$ cat src/rtl/cs_pkg.sv
// ---------------------------------------------------------------------------
// cs_pkg -- shared definitions for the checksum job scheduler.
//
// Holds the default payload/result widths, the default engine timeout, the
// wait-counter width, the scheduler FSM state encoding and the one-hot grant
// codes used between the arbiter and the scheduler.
// ---------------------------------------------------------------------------
package cs_pkg;

  // Default payload: 384-bit field 1 + 128-bit field 2.
  localparam int DEF_WIDTH_DATA   = 512;
  // Default result: 8-bit result 1 + 8-bit result 2.
  localparam int DEF_WIDTH_RESULT = 16;
  // Default number of WAIT cycles before a job is abandoned.
  localparam int DEF_TIMEOUT      = 1023;

  // Wait counter is wide enough for the largest legal TIMEOUT (65535).
  localparam int CNT_W = 16;

  // Scheduler states; encodings kept fixed for compatibility with older
  // register maps that expose the state for debug.
  typedef enum logic [1:0] {
    ST_IDLE  = 2'd0,
    ST_ISSUE = 2'd1,
    ST_WAIT  = 2'd2,
    ST_RESP  = 2'd3
  } state_t;

  // One-hot grant encoding: bit 0 = requester A, bit 1 = requester B.
  localparam logic [1:0] GNT_NONE = 2'b00;
  localparam logic [1:0] GNT_A    = 2'b01;
  localparam logic [1:0] GNT_B    = 2'b10;

endpackage : cs_pkg

$ cat src/rtl/cs_rr_arb2.sv
// ---------------------------------------------------------------------------
// cs_rr_arb2 -- two-way round-robin grant logic (purely combinational).
//
// Ports:
//   req      [1:0] in   request vector, bit 0 = A, bit 1 = B
//   last_gnt       in   requester granted most recently (0 = A, 1 = B)
//   gnt      [1:0] out  one-hot grant, 2'b00 when nothing is requested
//
// A lone request is granted immediately; on a tie the requester that was
// not granted last wins.
// ---------------------------------------------------------------------------
module cs_rr_arb2
  import cs_pkg::*;
(
  input  logic [1:0] req,
  input  logic       last_gnt,
  output logic [1:0] gnt
);

  always_comb begin
    gnt = GNT_NONE;
    case (req)
      2'b01:   gnt = GNT_A;
      2'b10:   gnt = GNT_B;
      2'b11:   gnt = last_gnt ? GNT_A : GNT_B;
      default: gnt = GNT_NONE;
    endcase
  end

endmodule : cs_rr_arb2

$ cat src/rtl/cs_sched.sv
// ---------------------------------------------------------------------------
// cs_sched -- schedules checksum jobs from two requesters onto one engine.
//
// Ports:
//   clk, rst_n                 clock, asynchronous active-low reset
//   req_a/req_b                job request, held until the matching ack
//   data_a/data_b              payload, stable while its req is high
//   ack_a/ack_b                one-cycle pulse when the payload is issued
//   done_a/done_b              one-cycle pulse when the result is valid
//   result_a/result_b          result, non-zero only alongside done
//   eng_in_valid, eng_data     engine issue strobe and held payload
//   eng_out_valid, eng_result  engine completion strobe and result
//   busy                       high whenever the FSM is not IDLE
//   timeout_err                pulse with done when a job was abandoned
//
// One job is outstanding at a time: IDLE -> ISSUE -> WAIT -> RESP -> IDLE.
// Every output is a flop; each flop's next value is formed in one
// always_comb block from the current state, so an output pulse appears in
// the cycle of the state it belongs to.
// ---------------------------------------------------------------------------
module cs_sched
  import cs_pkg::*;
#(
  parameter int WIDTH_DATA   = DEF_WIDTH_DATA,
  parameter int WIDTH_RESULT = DEF_WIDTH_RESULT,
  parameter int TIMEOUT      = DEF_TIMEOUT
) (
  input  logic                    clk,
  input  logic                    rst_n,
  input  logic                    req_a,
  input  logic                    req_b,
  input  logic [WIDTH_DATA-1:0]   data_a,
  input  logic [WIDTH_DATA-1:0]   data_b,
  output logic                    ack_a,
  output logic                    ack_b,
  output logic                    done_a,
  output logic                    done_b,
  output logic [WIDTH_RESULT-1:0] result_a,
  output logic [WIDTH_RESULT-1:0] result_b,
  output logic                    eng_in_valid,
  output logic [WIDTH_DATA-1:0]   eng_data,
  input  logic                    eng_out_valid,
  input  logic [WIDTH_RESULT-1:0] eng_result,
  output logic                    busy,
  output logic                    timeout_err
);

  // WAIT lasts TIMEOUT cycles: the counter runs 0..TIMEOUT-1 and the job is
  // abandoned at the edge that ends the cycle in which it reads TIMEOUT-1.
  localparam logic [CNT_W-1:0] CNT_LAST = CNT_W'(TIMEOUT - 1);
  localparam logic [CNT_W-1:0] CNT_ONE  = CNT_W'(1);

  state_t                  state_q, state_d;
  logic [1:0]              gnt_q, gnt_d;
  logic                    last_gnt_q, last_gnt_d;
  logic [CNT_W-1:0]        cnt_q, cnt_d;
  logic [WIDTH_DATA-1:0]   eng_data_q, eng_data_d;
  logic                    eng_in_valid_q, eng_in_valid_d;
  logic                    ack_a_q, ack_a_d;
  logic                    ack_b_q, ack_b_d;
  logic                    done_a_q, done_a_d;
  logic                    done_b_q, done_b_d;
  logic [WIDTH_RESULT-1:0] result_a_q, result_a_d;
  logic [WIDTH_RESULT-1:0] result_b_q, result_b_d;
  logic                    timeout_err_q, timeout_err_d;
  logic                    busy_q, busy_d;

  logic [1:0]              arb_gnt;
  logic                    resp_fire;
  logic                    resp_timeout;
  logic [WIDTH_RESULT-1:0] resp_value;

  cs_rr_arb2 u_arb (
    .req      ({req_b, req_a}),
    .last_gnt (last_gnt_q),
    .gnt      (arb_gnt)
  );

  // Leaving WAIT: the engine result has priority over a timeout that
  // expires in the same cycle, so an answer arriving on the last allowed
  // cycle is still delivered as a normal completion.
  always_comb begin
    resp_fire    = 1'b0;
    resp_timeout = 1'b0;
    resp_value   = '0;
    if (state_q == ST_WAIT) begin
      if (eng_out_valid) begin
        resp_fire  = 1'b1;
        resp_value = eng_result;
      end else if (cnt_q == CNT_LAST) begin
        resp_fire    = 1'b1;
        resp_timeout = 1'b1;
      end
    end
  end

  always_comb begin
    state_d        = state_q;
    gnt_d          = gnt_q;
    last_gnt_d     = last_gnt_q;
    cnt_d          = cnt_q;
    eng_data_d     = eng_data_q;
    eng_in_valid_d = 1'b0;
    ack_a_d        = 1'b0;
    ack_b_d        = 1'b0;
    done_a_d       = 1'b0;
    done_b_d       = 1'b0;
    result_a_d     = '0;
    result_b_d     = '0;
    timeout_err_d  = 1'b0;

    case (state_q)
      ST_IDLE: begin
        // Capture the winner's payload now so it is already on eng_data
        // during the ISSUE cycle. The loser's req is left untouched and
        // competes again on the next IDLE cycle.
        if (arb_gnt != GNT_NONE) begin
          gnt_d          = arb_gnt;
          eng_data_d     = arb_gnt[1] ? data_b : data_a;
          eng_in_valid_d = 1'b1;
          ack_a_d        = arb_gnt[0];
          ack_b_d        = arb_gnt[1];
          state_d        = ST_ISSUE;
        end
      end

      ST_ISSUE: begin
        cnt_d   = '0;
        state_d = ST_WAIT;
      end

      ST_WAIT: begin
        if (resp_fire) begin
          done_a_d      = gnt_q[0];
          done_b_d      = gnt_q[1];
          result_a_d    = gnt_q[0] ? resp_value : '0;
          result_b_d    = gnt_q[1] ? resp_value : '0;
          timeout_err_d = resp_timeout;
          state_d       = ST_RESP;
        end else begin
          cnt_d = cnt_q + CNT_ONE;
        end
      end

      ST_RESP: begin
        // Pointer moves only once a job has completed, so a job dropped by
        // reset never shifts the round-robin order.
        last_gnt_d = gnt_q[1];
        state_d    = ST_IDLE;
      end

      default: begin
        state_d = ST_IDLE;
      end
    endcase

    busy_d = (state_d != ST_IDLE);
  end

  // Reset puts A first in line by pretending B was granted last.
  always_ff @(posedge clk or negedge rst_n) begin
    if (!rst_n) begin
      state_q        <= ST_IDLE;
      gnt_q          <= GNT_NONE;
      last_gnt_q     <= 1'b1;
      cnt_q          <= '0;
      eng_data_q     <= '0;
      eng_in_valid_q <= 1'b0;
      ack_a_q        <= 1'b0;
      ack_b_q        <= 1'b0;
      done_a_q       <= 1'b0;
      done_b_q       <= 1'b0;
      result_a_q     <= '0;
      result_b_q     <= '0;
      timeout_err_q  <= 1'b0;
      busy_q         <= 1'b0;
    end else begin
      state_q        <= state_d;
      gnt_q          <= gnt_d;
      last_gnt_q     <= last_gnt_d;
      cnt_q          <= cnt_d;
      eng_data_q     <= eng_data_d;
      eng_in_valid_q <= eng_in_valid_d;
      ack_a_q        <= ack_a_d;
      ack_b_q        <= ack_b_d;
      done_a_q       <= done_a_d;
      done_b_q       <= done_b_d;
      result_a_q     <= result_a_d;
      result_b_q     <= result_b_d;
      timeout_err_q  <= timeout_err_d;
      busy_q         <= busy_d;
    end
  end

  assign ack_a        = ack_a_q;
  assign ack_b        = ack_b_q;
  assign done_a       = done_a_q;
  assign done_b       = done_b_q;
  assign result_a     = result_a_q;
  assign result_b     = result_b_q;
  assign eng_in_valid = eng_in_valid_q;
  assign eng_data     = eng_data_q;
  assign busy         = busy_q;
  assign timeout_err  = timeout_err_q;

endmodule : cs_sched

$ cat config.mk
export PLATFORM = ihp-sg13g2
export DESIGN_NAME = cs_sched
export DESIGN_NICKNAME = d
export VERILOG_FILES = /design/src/rtl/cs_pkg.sv /design/src/rtl/cs_rr_arb2.sv /design/src/rtl/cs_sched.sv
export SDC_FILE = /design/constraint.sdc
export NUM_CORES = 1
export LEC_CHECK = 0
export BUFFER_PORTS_ARGS = -buffer_cell sg13g2_buf_4
export CAP_MARGIN = 20
export CORE_AREA = 25 25 521 524
export CTS_BUF_LIST = sg13g2_buf_16
export DETAILED_ROUTE_END_ITERATION = 10
export DIE_AREA = 0 0 546 549
export PLACE_DENSITY = 0.46
export SYNTH_ARGS = -nofsm -noshare
export SYNTH_HDL_FRONTEND = slang
export SYNTH_SLANG_ARGS = --single-unit
$ cat constraint.sdc
create_clock -name clk -period 2.8 [get_ports clk]
set_clock_uncertainty 0.05 [all_clocks]
set_input_delay 0.84 -clock clk [delete_from_list [all_inputs] [get_ports clk]]
set_output_delay 0.84 -clock clk [all_outputs]
set_load 0.01 [all_outputs]
# Word level (Yosys, flattened, before mapping)
# Cells that the tools add are included.
dict set report totals {
  romBits 0
  latchBits 0
  reg_bits 572
  out_inout_bits 551
  ramBits 0
  n_memories 0
}
dict set report classes {
  bitwise_logic 0
  addsub 1
  n_lt_le_gt_ge 0
  n_eq_ne 8
  reduce_logical 6
  div_mod_pow 0
  multipliers 0
  n_mux 31
  n_shift 0
}
# operator n
set op_table {}
lappend op_table {{512-bit two-way mux} 1}
lappend op_table {{16-bit two-way mux} 8}
lappend op_table {{16-bit case mux with 2 select lines} 1}
lappend op_table {{16-bit by 1-bit adder with 16-bit output, second input constant} 1}
lappend op_table {{16-bit by 10-bit equality test with 1-bit output, second input constant} 1}
lappend op_table {{1-bit two-way mux} 16}
lappend op_table {{2-bit equality test, second input constant} 4}
lappend op_table {{2-bit case mux with 4 select lines} 1}
lappend op_table {{2-bit two-way mux} 3}
lappend op_table {{2-bit case mux with 3 select lines} 1}
lappend op_table {{2-bit nonzero test} 3}
lappend op_table {{2-bit by 1-bit equality test with 1-bit output, second input constant} 2}
lappend op_table {{2-bit AND reduction} 2}
lappend op_table {{2-bit zero test} 1}
lappend op_table {{2-bit != test, second input constant} 1}

# Logic depth before layout (Yosys ltp)
# Gate-level depths: netlist of run 1.
dict set report depth {
  depth_word 7
  depth_mapped 8
  depth_no_buf 5
}

# Hierarchy
# A second synthesis of run 1 with hierarchy kept.
dict set report hier_totals {
  cells_unflattened 3016
  area_unflattened_um2 49689.1
}
# mod n_inst cells_per_inst area_per_inst_um2 seq_area_each_um2
set by_module_without_submodules {}
lappend by_module_without_submodules {cs_sched 1 3012 49656.5 28021.6}
lappend by_module_without_submodules {cs_rr_arb2 1 4 32.7 0.0}

# Worst setup path before layout of run 1
# No wires, ideal clock.
dict set report synth_path {
  path_kind {input -> register}
  start {in eng_out_valid}
  end {reg cnt_q[15]}
  path_buffers 1
  required_ps 2630
  path_slack_ps 1071
  cell_stages 6
  t_arrival_ps 1558
  setup_time_ps 120
  path_cell_list {buf_1 -> nand3b_1 -> nor4_2 -> nand4_1 -> xor2_1 -> nor2_2}
}
dict set report synth_via {
  elab_chain_len 4
}
# element line_no
set synth_rtl {}
lappend synth_rtl {{start: declaration} cs_sched.sv:42} ;# input logic eng_out_valid,
lappend synth_rtl {{1-bit two-way mux} cs_sched.sv:87} ;# if (eng_out_valid) begin
lappend synth_rtl {{1-bit two-way mux} cs_sched.sv:86} ;# if (state_q == ST_WAIT) begin
lappend synth_rtl {{2-bit != test (no line)} n/a}
lappend synth_rtl {{2-bit AND reduction (no line)} n/a}
lappend synth_rtl {{end signal: assignment} cs_sched.sv:181} ;# cnt_q <= cnt_d;
lappend synth_rtl {{end: declaration} cs_sched.sv:56} ;# logic [CNT_W-1:0] cnt_q, cnt_d;
# No other way between the ends.
# A chain may end at the register's enable or synchronous reset.

# Final worst setup path of run 1
dict set report layout_path {
  start {in req_a}
  end {reg eng_data_q[482] (netlist: eng_data[482])}
}
dict set report layout_via {
  elab_chain_len 4
}
# element line_no
set layout_rtl {}
lappend layout_rtl {{start: declaration} cs_sched.sv:30} ;# input logic req_a,
lappend layout_rtl {{2-bit equality test or 2-bit by 1-bit equality test with 1-bit output (tied branches)} cs_rr_arb2.sv:22} ;# case (req)
lappend layout_rtl {{2-bit case mux with 3 select lines (*)} cs_rr_arb2.sv:22}
lappend layout_rtl {{2-bit nonzero test} cs_sched.sv:117} ;# if (arb_gnt != GNT_NONE) begin
lappend layout_rtl {{2-bit AND reduction (no line)} n/a}
lappend layout_rtl {{end signal: assignment} cs_sched.sv:182} ;# eng_data_q <= eng_data_d;
lappend layout_rtl {{end: declaration} cs_sched.sv:57} ;# logic [WIDTH_DATA-1:0] eng_data_q, eng_data_d;
# Every way passes the cells marked *; elsewhere a longest branch is shown, timed or not.

==> impl_metrics.ini, run 1 <==
[global_routing]
overflow = 0
grt_pass1_wl_um = 337300
grt_pass1_vias = 30790
antenna_found_initial = 0
grt_max_degree = 17
grt_usage = 0.1103

[worst_setup_path]
crit_type = in2reg
start_kind = primary input
endpoint_kind = register
reg2regPathDepth = 8
r2r-end = eng_data[500]
cp_max_fo = 8
regToRegStartpoint = state_q[0]
r2r_slack_ns = 1.05
arrival_ns = 2.10
crit_start = req_a
cp_data_required_time_ns = 2.97

[timing]
hold_viol = 0
fmax_ghz = 0.5165
fin_crit_sh = 0.6914
slew_violations = 0
fin_crit_ns = 1.936
holdWs_ns = 0.2307
tightest_slew_ns = 0.3532
rsz0062_at_grt = false
finalSetupViolCount = 0
final.setup.tns_ns = 0
drv_fanout = 1
slew_headroom = 0.8592

[die]
taps = 0
io_pins = 1596
std_cell_rows = 131
dieArea_sq_um = 299800
die_w_um = 546
core_area_sq_um = 245300
fp.dieH_um = 549
initial_core_util = 0.2016

[placement]
post-dp-hpwl_um = 239300
placed_cells = 4865
portBuffers = 1595
place.gp.congestion = 0.6887

[synthesis]
ys_warn_count = 1
syn_area_sq_um = 49440
ys_types = 31
synth_nets = 4052
ys_seq_area_frac = 0.5667
synthCells = 3007
postSynthAreaPerCell_sq_um = 16.44
ys_seq_elements = 572

[detailed_routing]
vias_per_cell = 5.783
dr.max_layer_used = Metal5
wl_um = 265600
wl_per_cell_um = 53.50
metal2_length_um = 123100
drcViolationCount = 0
first_iter_violations = 1799
num_vias = 28710
wl_metal3_um = 139100
firstDrtPassIters = 4
ant_nets = 0
wl_metal4_um = 3304

[clock_network]
cts-resized-gates = 0
cts_tree = built
cts_buffer_depth = 3
clk_pin_slew_worst_paths_ns = 0.03
post_cts.repair.setup_buffers = 0
h-tree-depth = 4
cts_hold_buf = 0
cts_root_buf = buf_16
cts_made_buffers = 89
worstSkewPairLatency_ns = 0.35
clock-sinks = 572

[power]
total_power_w = 0.03845
p_per_area_nw_per_um2 = 488.9
leakage_nw = 11080
ir_drop_mv = 9.112

[worst_hold_path]
min_to = eng_data[254]
hold_depth = 2
hp-start = eng_data[254]
hold_path_class = reg2reg

[final_layout]
nNetsFinal = 6001
syn2layout_area_growth_pct = 59.07
final_cell_count_no_fill = 4965
drive_gt1_frac = 0.3571
antenna_cells = 0

[flow_run]
cap_viol_max_count = 0

[outcome]
violations = fanout limit
status = finished with violations
[layer usage]
metal / global-route usage / up-vias
Metal1: - / 14460
Metal2: 0.2345 / 13910
Metal3: 0.2064 / 343
Metal4: 0.001461 / 2
Metal5: 0.0001919 / -
[Yosys cell counts, drive strengths merged]
library cell / count / share of area
nand2: 525 / 0.077
nand3: 7 / 0.0013
or2: 1 / 0.00018
mux2: 4 / 0.0015
xor2: 8 / 0.0023
o21ai: 514 / 0.094
nor2b: 3 / 0.00055
nand2b: 7 / 0.0014
and4: 1 / 0.00029
dfrbpq: 572 / 0.57
a21o: 3 / 0.00077
inv: 7 / 0.00077
nand3b: 1 / 0.00026
nor2: 26 / 0.0039
buf: 247 / 0.049
xnor2: 2 / 0.00059
a21oi: 518 / 0.095
and3: 2 / 0.00051
nand4: 4 / 0.00088
and2: 547 / 0.10
nor4: 3 / 0.00088
nor3: 5 / 0.0011
[logic make-up (layout without fill, tap and decap cells)]
family          Yosys count  after routing  synth area share
buf+inv                 254           2212           0.05002
flops                   572            572            0.5667
compound gates         1035           1035            0.1902
xor+xnor                 10             10          0.002936
mux                       4              4          0.001468
simple gates           1132           1132            0.1886
[cell type report]
class | count | area, sq um
clock buffers | 97 | 4400
flip-flops and latches | 572 | 28020
multi-input cells | 2181 | 18950
repair buffers | 2105 | 27230
fillers | 16120 | 166600
inverters | 7 | 38.10
clock inverters | 3 | 18.14
[critical path, stage by stage]
cell,delay (ns)
buf_4,0.06
nand2b_1,0.04
and2_1,0.13
buf_16,0.12
buf_1,0.21
buf_1,0.21
buf_1,0.17
and2_1,0.11
a21oi_1,0.07
o21ai_1,0.12
[cells in the final DEF, fill, tap and decap left out, types with 6 or more instances in the layout]
master,Yosys,layout
buf_4,48,1597
dfrbpq_1,572,572
and2_1,547,547
nand2_1,525,525
a21oi_1,517,517
o21ai_1,514,514
buf_1,65,435
buf_16,1,98
buf_2,132,59
nor2_1,25,25
buf_8,1,13
inv_1,7,9
xor2_1,8,8
nand3_1,7,7
nand2b_1,6,6
[power breakdown]
| part | internal [W] | switching, W |
|---|---|---|
| Sequential | 0.0160 | 0.00167 |
| Clock | 0.00503 | 0.00272 |
| Combinational | 0.00574 | 0.00731 |
| Total | 0.0267 | 0.0117 |
[through the flow]
stage	area (sq um)	setup WS (ns)	utilization
4_1_cts	78650	0.9244	0.3206
5_1_grt	78650	0.7411	0.3206
3_5_place_dp	74230	0.4337	0.3026
6_report	78650	0.8640	0.3206
2_1_floorplan	49440	1.071	-
3_3_place_gp	74230	0.4219	0.3026
[registers in the layout, summed over array words and instances (netlist names)]
signal	cells
timeout_err	1
result_b	16
done_a	1
last_gnt_q	1
eng_in_valid	1
done_b	1
ack_a	1
state_q	2
ack_b	1
gnt_q	2
busy	1
cnt_q	16
result_a	16
eng_data	512
[worst max path at each step]
stage	end	slack, ns	cells after the start
detailed placement	eng_data[399]	0.43	11
floorplan	cnt_q[15]	1.07	6
global placement	eng_data[420]	0.42	11
global route	eng_data[399]	0.74	11
CTS	eng_data[399]	0.92	11
finish	eng_data[482]	0.86	10
(Power assumes the default switching activity.)
==> run 2: changes to the inputs <==
--- a/config.mk
+++ b/config.mk
@@ -7,11 +7,11 @@
 export LEC_CHECK = 0
 export BUFFER_PORTS_ARGS = -buffer_cell sg13g2_buf_4
 export CAP_MARGIN = 20
-export CORE_AREA = 25 25 521 524
+export CORE_AREA = 25 25 517 520
 export CTS_BUF_LIST = sg13g2_buf_16
 export DETAILED_ROUTE_END_ITERATION = 10
-export DIE_AREA = 0 0 546 549
-export PLACE_DENSITY = 0.46
+export DIE_AREA = 0 0 542 545
+export PLACE_DENSITY = 0.47
 export SYNTH_ARGS = -nofsm -noshare
 export SYNTH_HDL_FRONTEND = slang
 export SYNTH_SLANG_ARGS = --single-unit
==> constraint.sdc (replaced) <==
create_clock -name clk -period 1.86 [get_ports clk]
set_clock_uncertainty 0.05 [all_clocks]
set_input_delay 0.558 -clock clk [delete_from_list [all_inputs] [get_ports clk]]
set_output_delay 0.558 -clock clk [all_outputs]
set_load 0.01 [all_outputs]
==> impl_metrics.ini, run 2 (synthesis results as in run 1) <==
[clock_network]
cts-resized-gates = 0
cts_root_buf = buf_16
cts_buffer_depth = 3
clock-sinks = 572
clk_pin_slew_worst_paths_ns = 0.03
cts_made_buffers = 89
cts_tree = built
h-tree-depth = 4
cts_hold_buf = 0
worstSkewPairLatency_ns = 0.36

[final_layout]
final_cell_count_no_fill = 5065
drive_gt1_frac = 0.3864
largest_reg_flops = 512
layout_commonest_cell = buf_4
nNetsFinal = 6103
fillCellCount = 15710
antenna_cells = 0
final_cell_mix = buf_4, dfrbpq_1, and2_1
design_area_sq_um = 80870
syn2layout_area_growth_pct = 63.56

[timing]
drv_fanout = 1
final.setup.tns_ns = 0
fin_crit_sh = 0.9143
finalSetupViolCount = 0
fmax_ghz = 0.5881
hold_viol = 0
rsz0062_at_grt = false
slew_headroom = 0.8491
tightest_slew_ns = 0.3784
fin_crit_ns = 1.701
fin_ws_ns = 0.1595
slew_violations = 0

[die]
taps = 0
dieArea_sq_um = 295400
io_pins = 1596
initial_core_util = 0.2047
std_cell_rows = 130
die_w_um = 542
core_area_sq_um = 241500
fp.dieH_um = 545

[global_routing]
grt_max_degree = 17
overflow = 0
antenna_found_initial = 1
grt_pass1_wl_um = 339200
grt_pass1_vias = 30910
grt_usage = 0.1123

[detailed_routing]
ant_nets = 0
wl_metal4_um = 3531
num_vias = 28970
metal2_length_um = 122400
wl_per_cell_um = 52.39
wl_um = 265400
wl_metal3_um = 139400
drcViolationCount = 0
firstDrtPassIters = 5
first_iter_violations = 1558
vias_per_cell = 5.719

[worst_hold_path]
hold_depth = 2
hold_path_class = reg2reg
min_to = eng_data[46]
hp-start = eng_data[46]

[placement]
portBuffers = 1595
placed_cells = 4966
place.gp.congestion = 0.6750
placed_cell_area_sq_um = 76450
post-place-ws_ns = -0.2456
post-dp-hpwl_um = 240000

[flow_run]
cap_viol_max_count = 0

[worst_setup_path]
crit_buf_inv = 6
endpoint_kind = register
arrival_ns = 1.87
cp_max_fo = 8
cp_data_required_time_ns = 2.03
cp_cell_sequence = nor2_1 > nand2b_1 > buf_8 > buf_8 > buf_8 > buf_1 > buf_1 > buf_1 > o21ai_1
crit_family = buffers and inverters
start_kind = register
reg2regPathDepth = 9
r2r_slack_ns = 0.16
r2r-end = eng_data[81]
cpMaxStageDelayCell = dfrbpq_1
regToRegStartpoint = state_q[0]
crit_type = reg2reg
max_stage_delay_ns = 0.22

[outcome]
violations = fanout limit
status = finished with violations

[power]
total_power_w = 0.05908
p_per_area_nw_per_um2 = 730.5
ir_drop_mv = 20.89
leakage_nw = 10760
-- run 2: cell count changes in the layout (fill, tap and decap cells not counted) --
| cell | change |
|---|---|
| buf_2 | +89 |
| buf_1 | -82 |
| buf_8 | +53 |
| buf_4 | +37 |
| buf_16 | +5 |
| inv_1 | -2 |
| inv_2 | -1 |
| inv_4 | +1 |
-- run 2: layout make-up --
| cell class | count | area (sq um) | area share |
|---|---|---|---|
| Clock buffer | 97 | 4400 | 0.05441 |
| Multi-Input combinational cell | 2181 | 18950 | 0.2343 |
| Inverter | 7 | 38.10 | 0.0004711 |
| Sequential cell | 572 | 28020 | 0.3465 |
| Timing Repair Buffer | 2207 | 29450 | 0.3642 |
| Clock inverter | 1 | 10.89 | 0.0001346 |
-- run 2: how the worst max path moves through the flow --
stage                             start       endpoint  slack, ns  depth (start not counted)
final                        state_q[0]   eng_data[81]       0.16                          9
after global routing         state_q[0]   eng_data[81]       0.01                          9
after global placement            req_a  eng_data[290]      -0.14                          9
after detailed placement          req_a  eng_data[504]      -0.25                         11
after CTS                    state_q[0]   eng_data[81]       0.14                          9
after floorplan           eng_out_valid      cnt_q[15]       0.41                          6
-- run 2: worst register-to-register path: cells and delay by family (launching register included) --
kind | cells | stage delay (ns)
buffers and inverters | 6 | 0.80
and+or+nand+nor | 2 | 0.38
DFF | 1 | 0.22
AOI/OAI and AO/OA | 1 | 0.12
-- run 2: report_power, final --
part | total (W) | internal [W] | switching, W
sequential | 0.0264 | 0.0240 | 0.00240
combinational | 0.0210 | 0.00960 | 0.0114
clock | 0.0117 | 0.00758 | 0.00408
total | 0.0591 | 0.0412 | 0.0179
-- run 2: through the flow --
stage / hold WS, ns / util
global placement: 0.2242 / 0.3162
global route: 0.1723 / 0.3348
floorplan: 0.2197 / -
CTS: 0.1566 / 0.3348
finish: 0.2344 / 0.3348
detailed placement: 0.2285 / 0.3165
-- run 2: what timing repair did --
action,in CTS,in global routing
endpoints found under the hold margin,0,0
setup buffers,1,0
endpoints found under the setup margin,4,0
-- run 2: per-layer routing --
metal	track usage	vias up	share of wire
Metal2	0.2371	13950	0.46
Metal3	0.2115	342	0.53
Metal5	0	-	0.00032
Metal1	-	14660	-
Metal4	0.002222	6	0.013
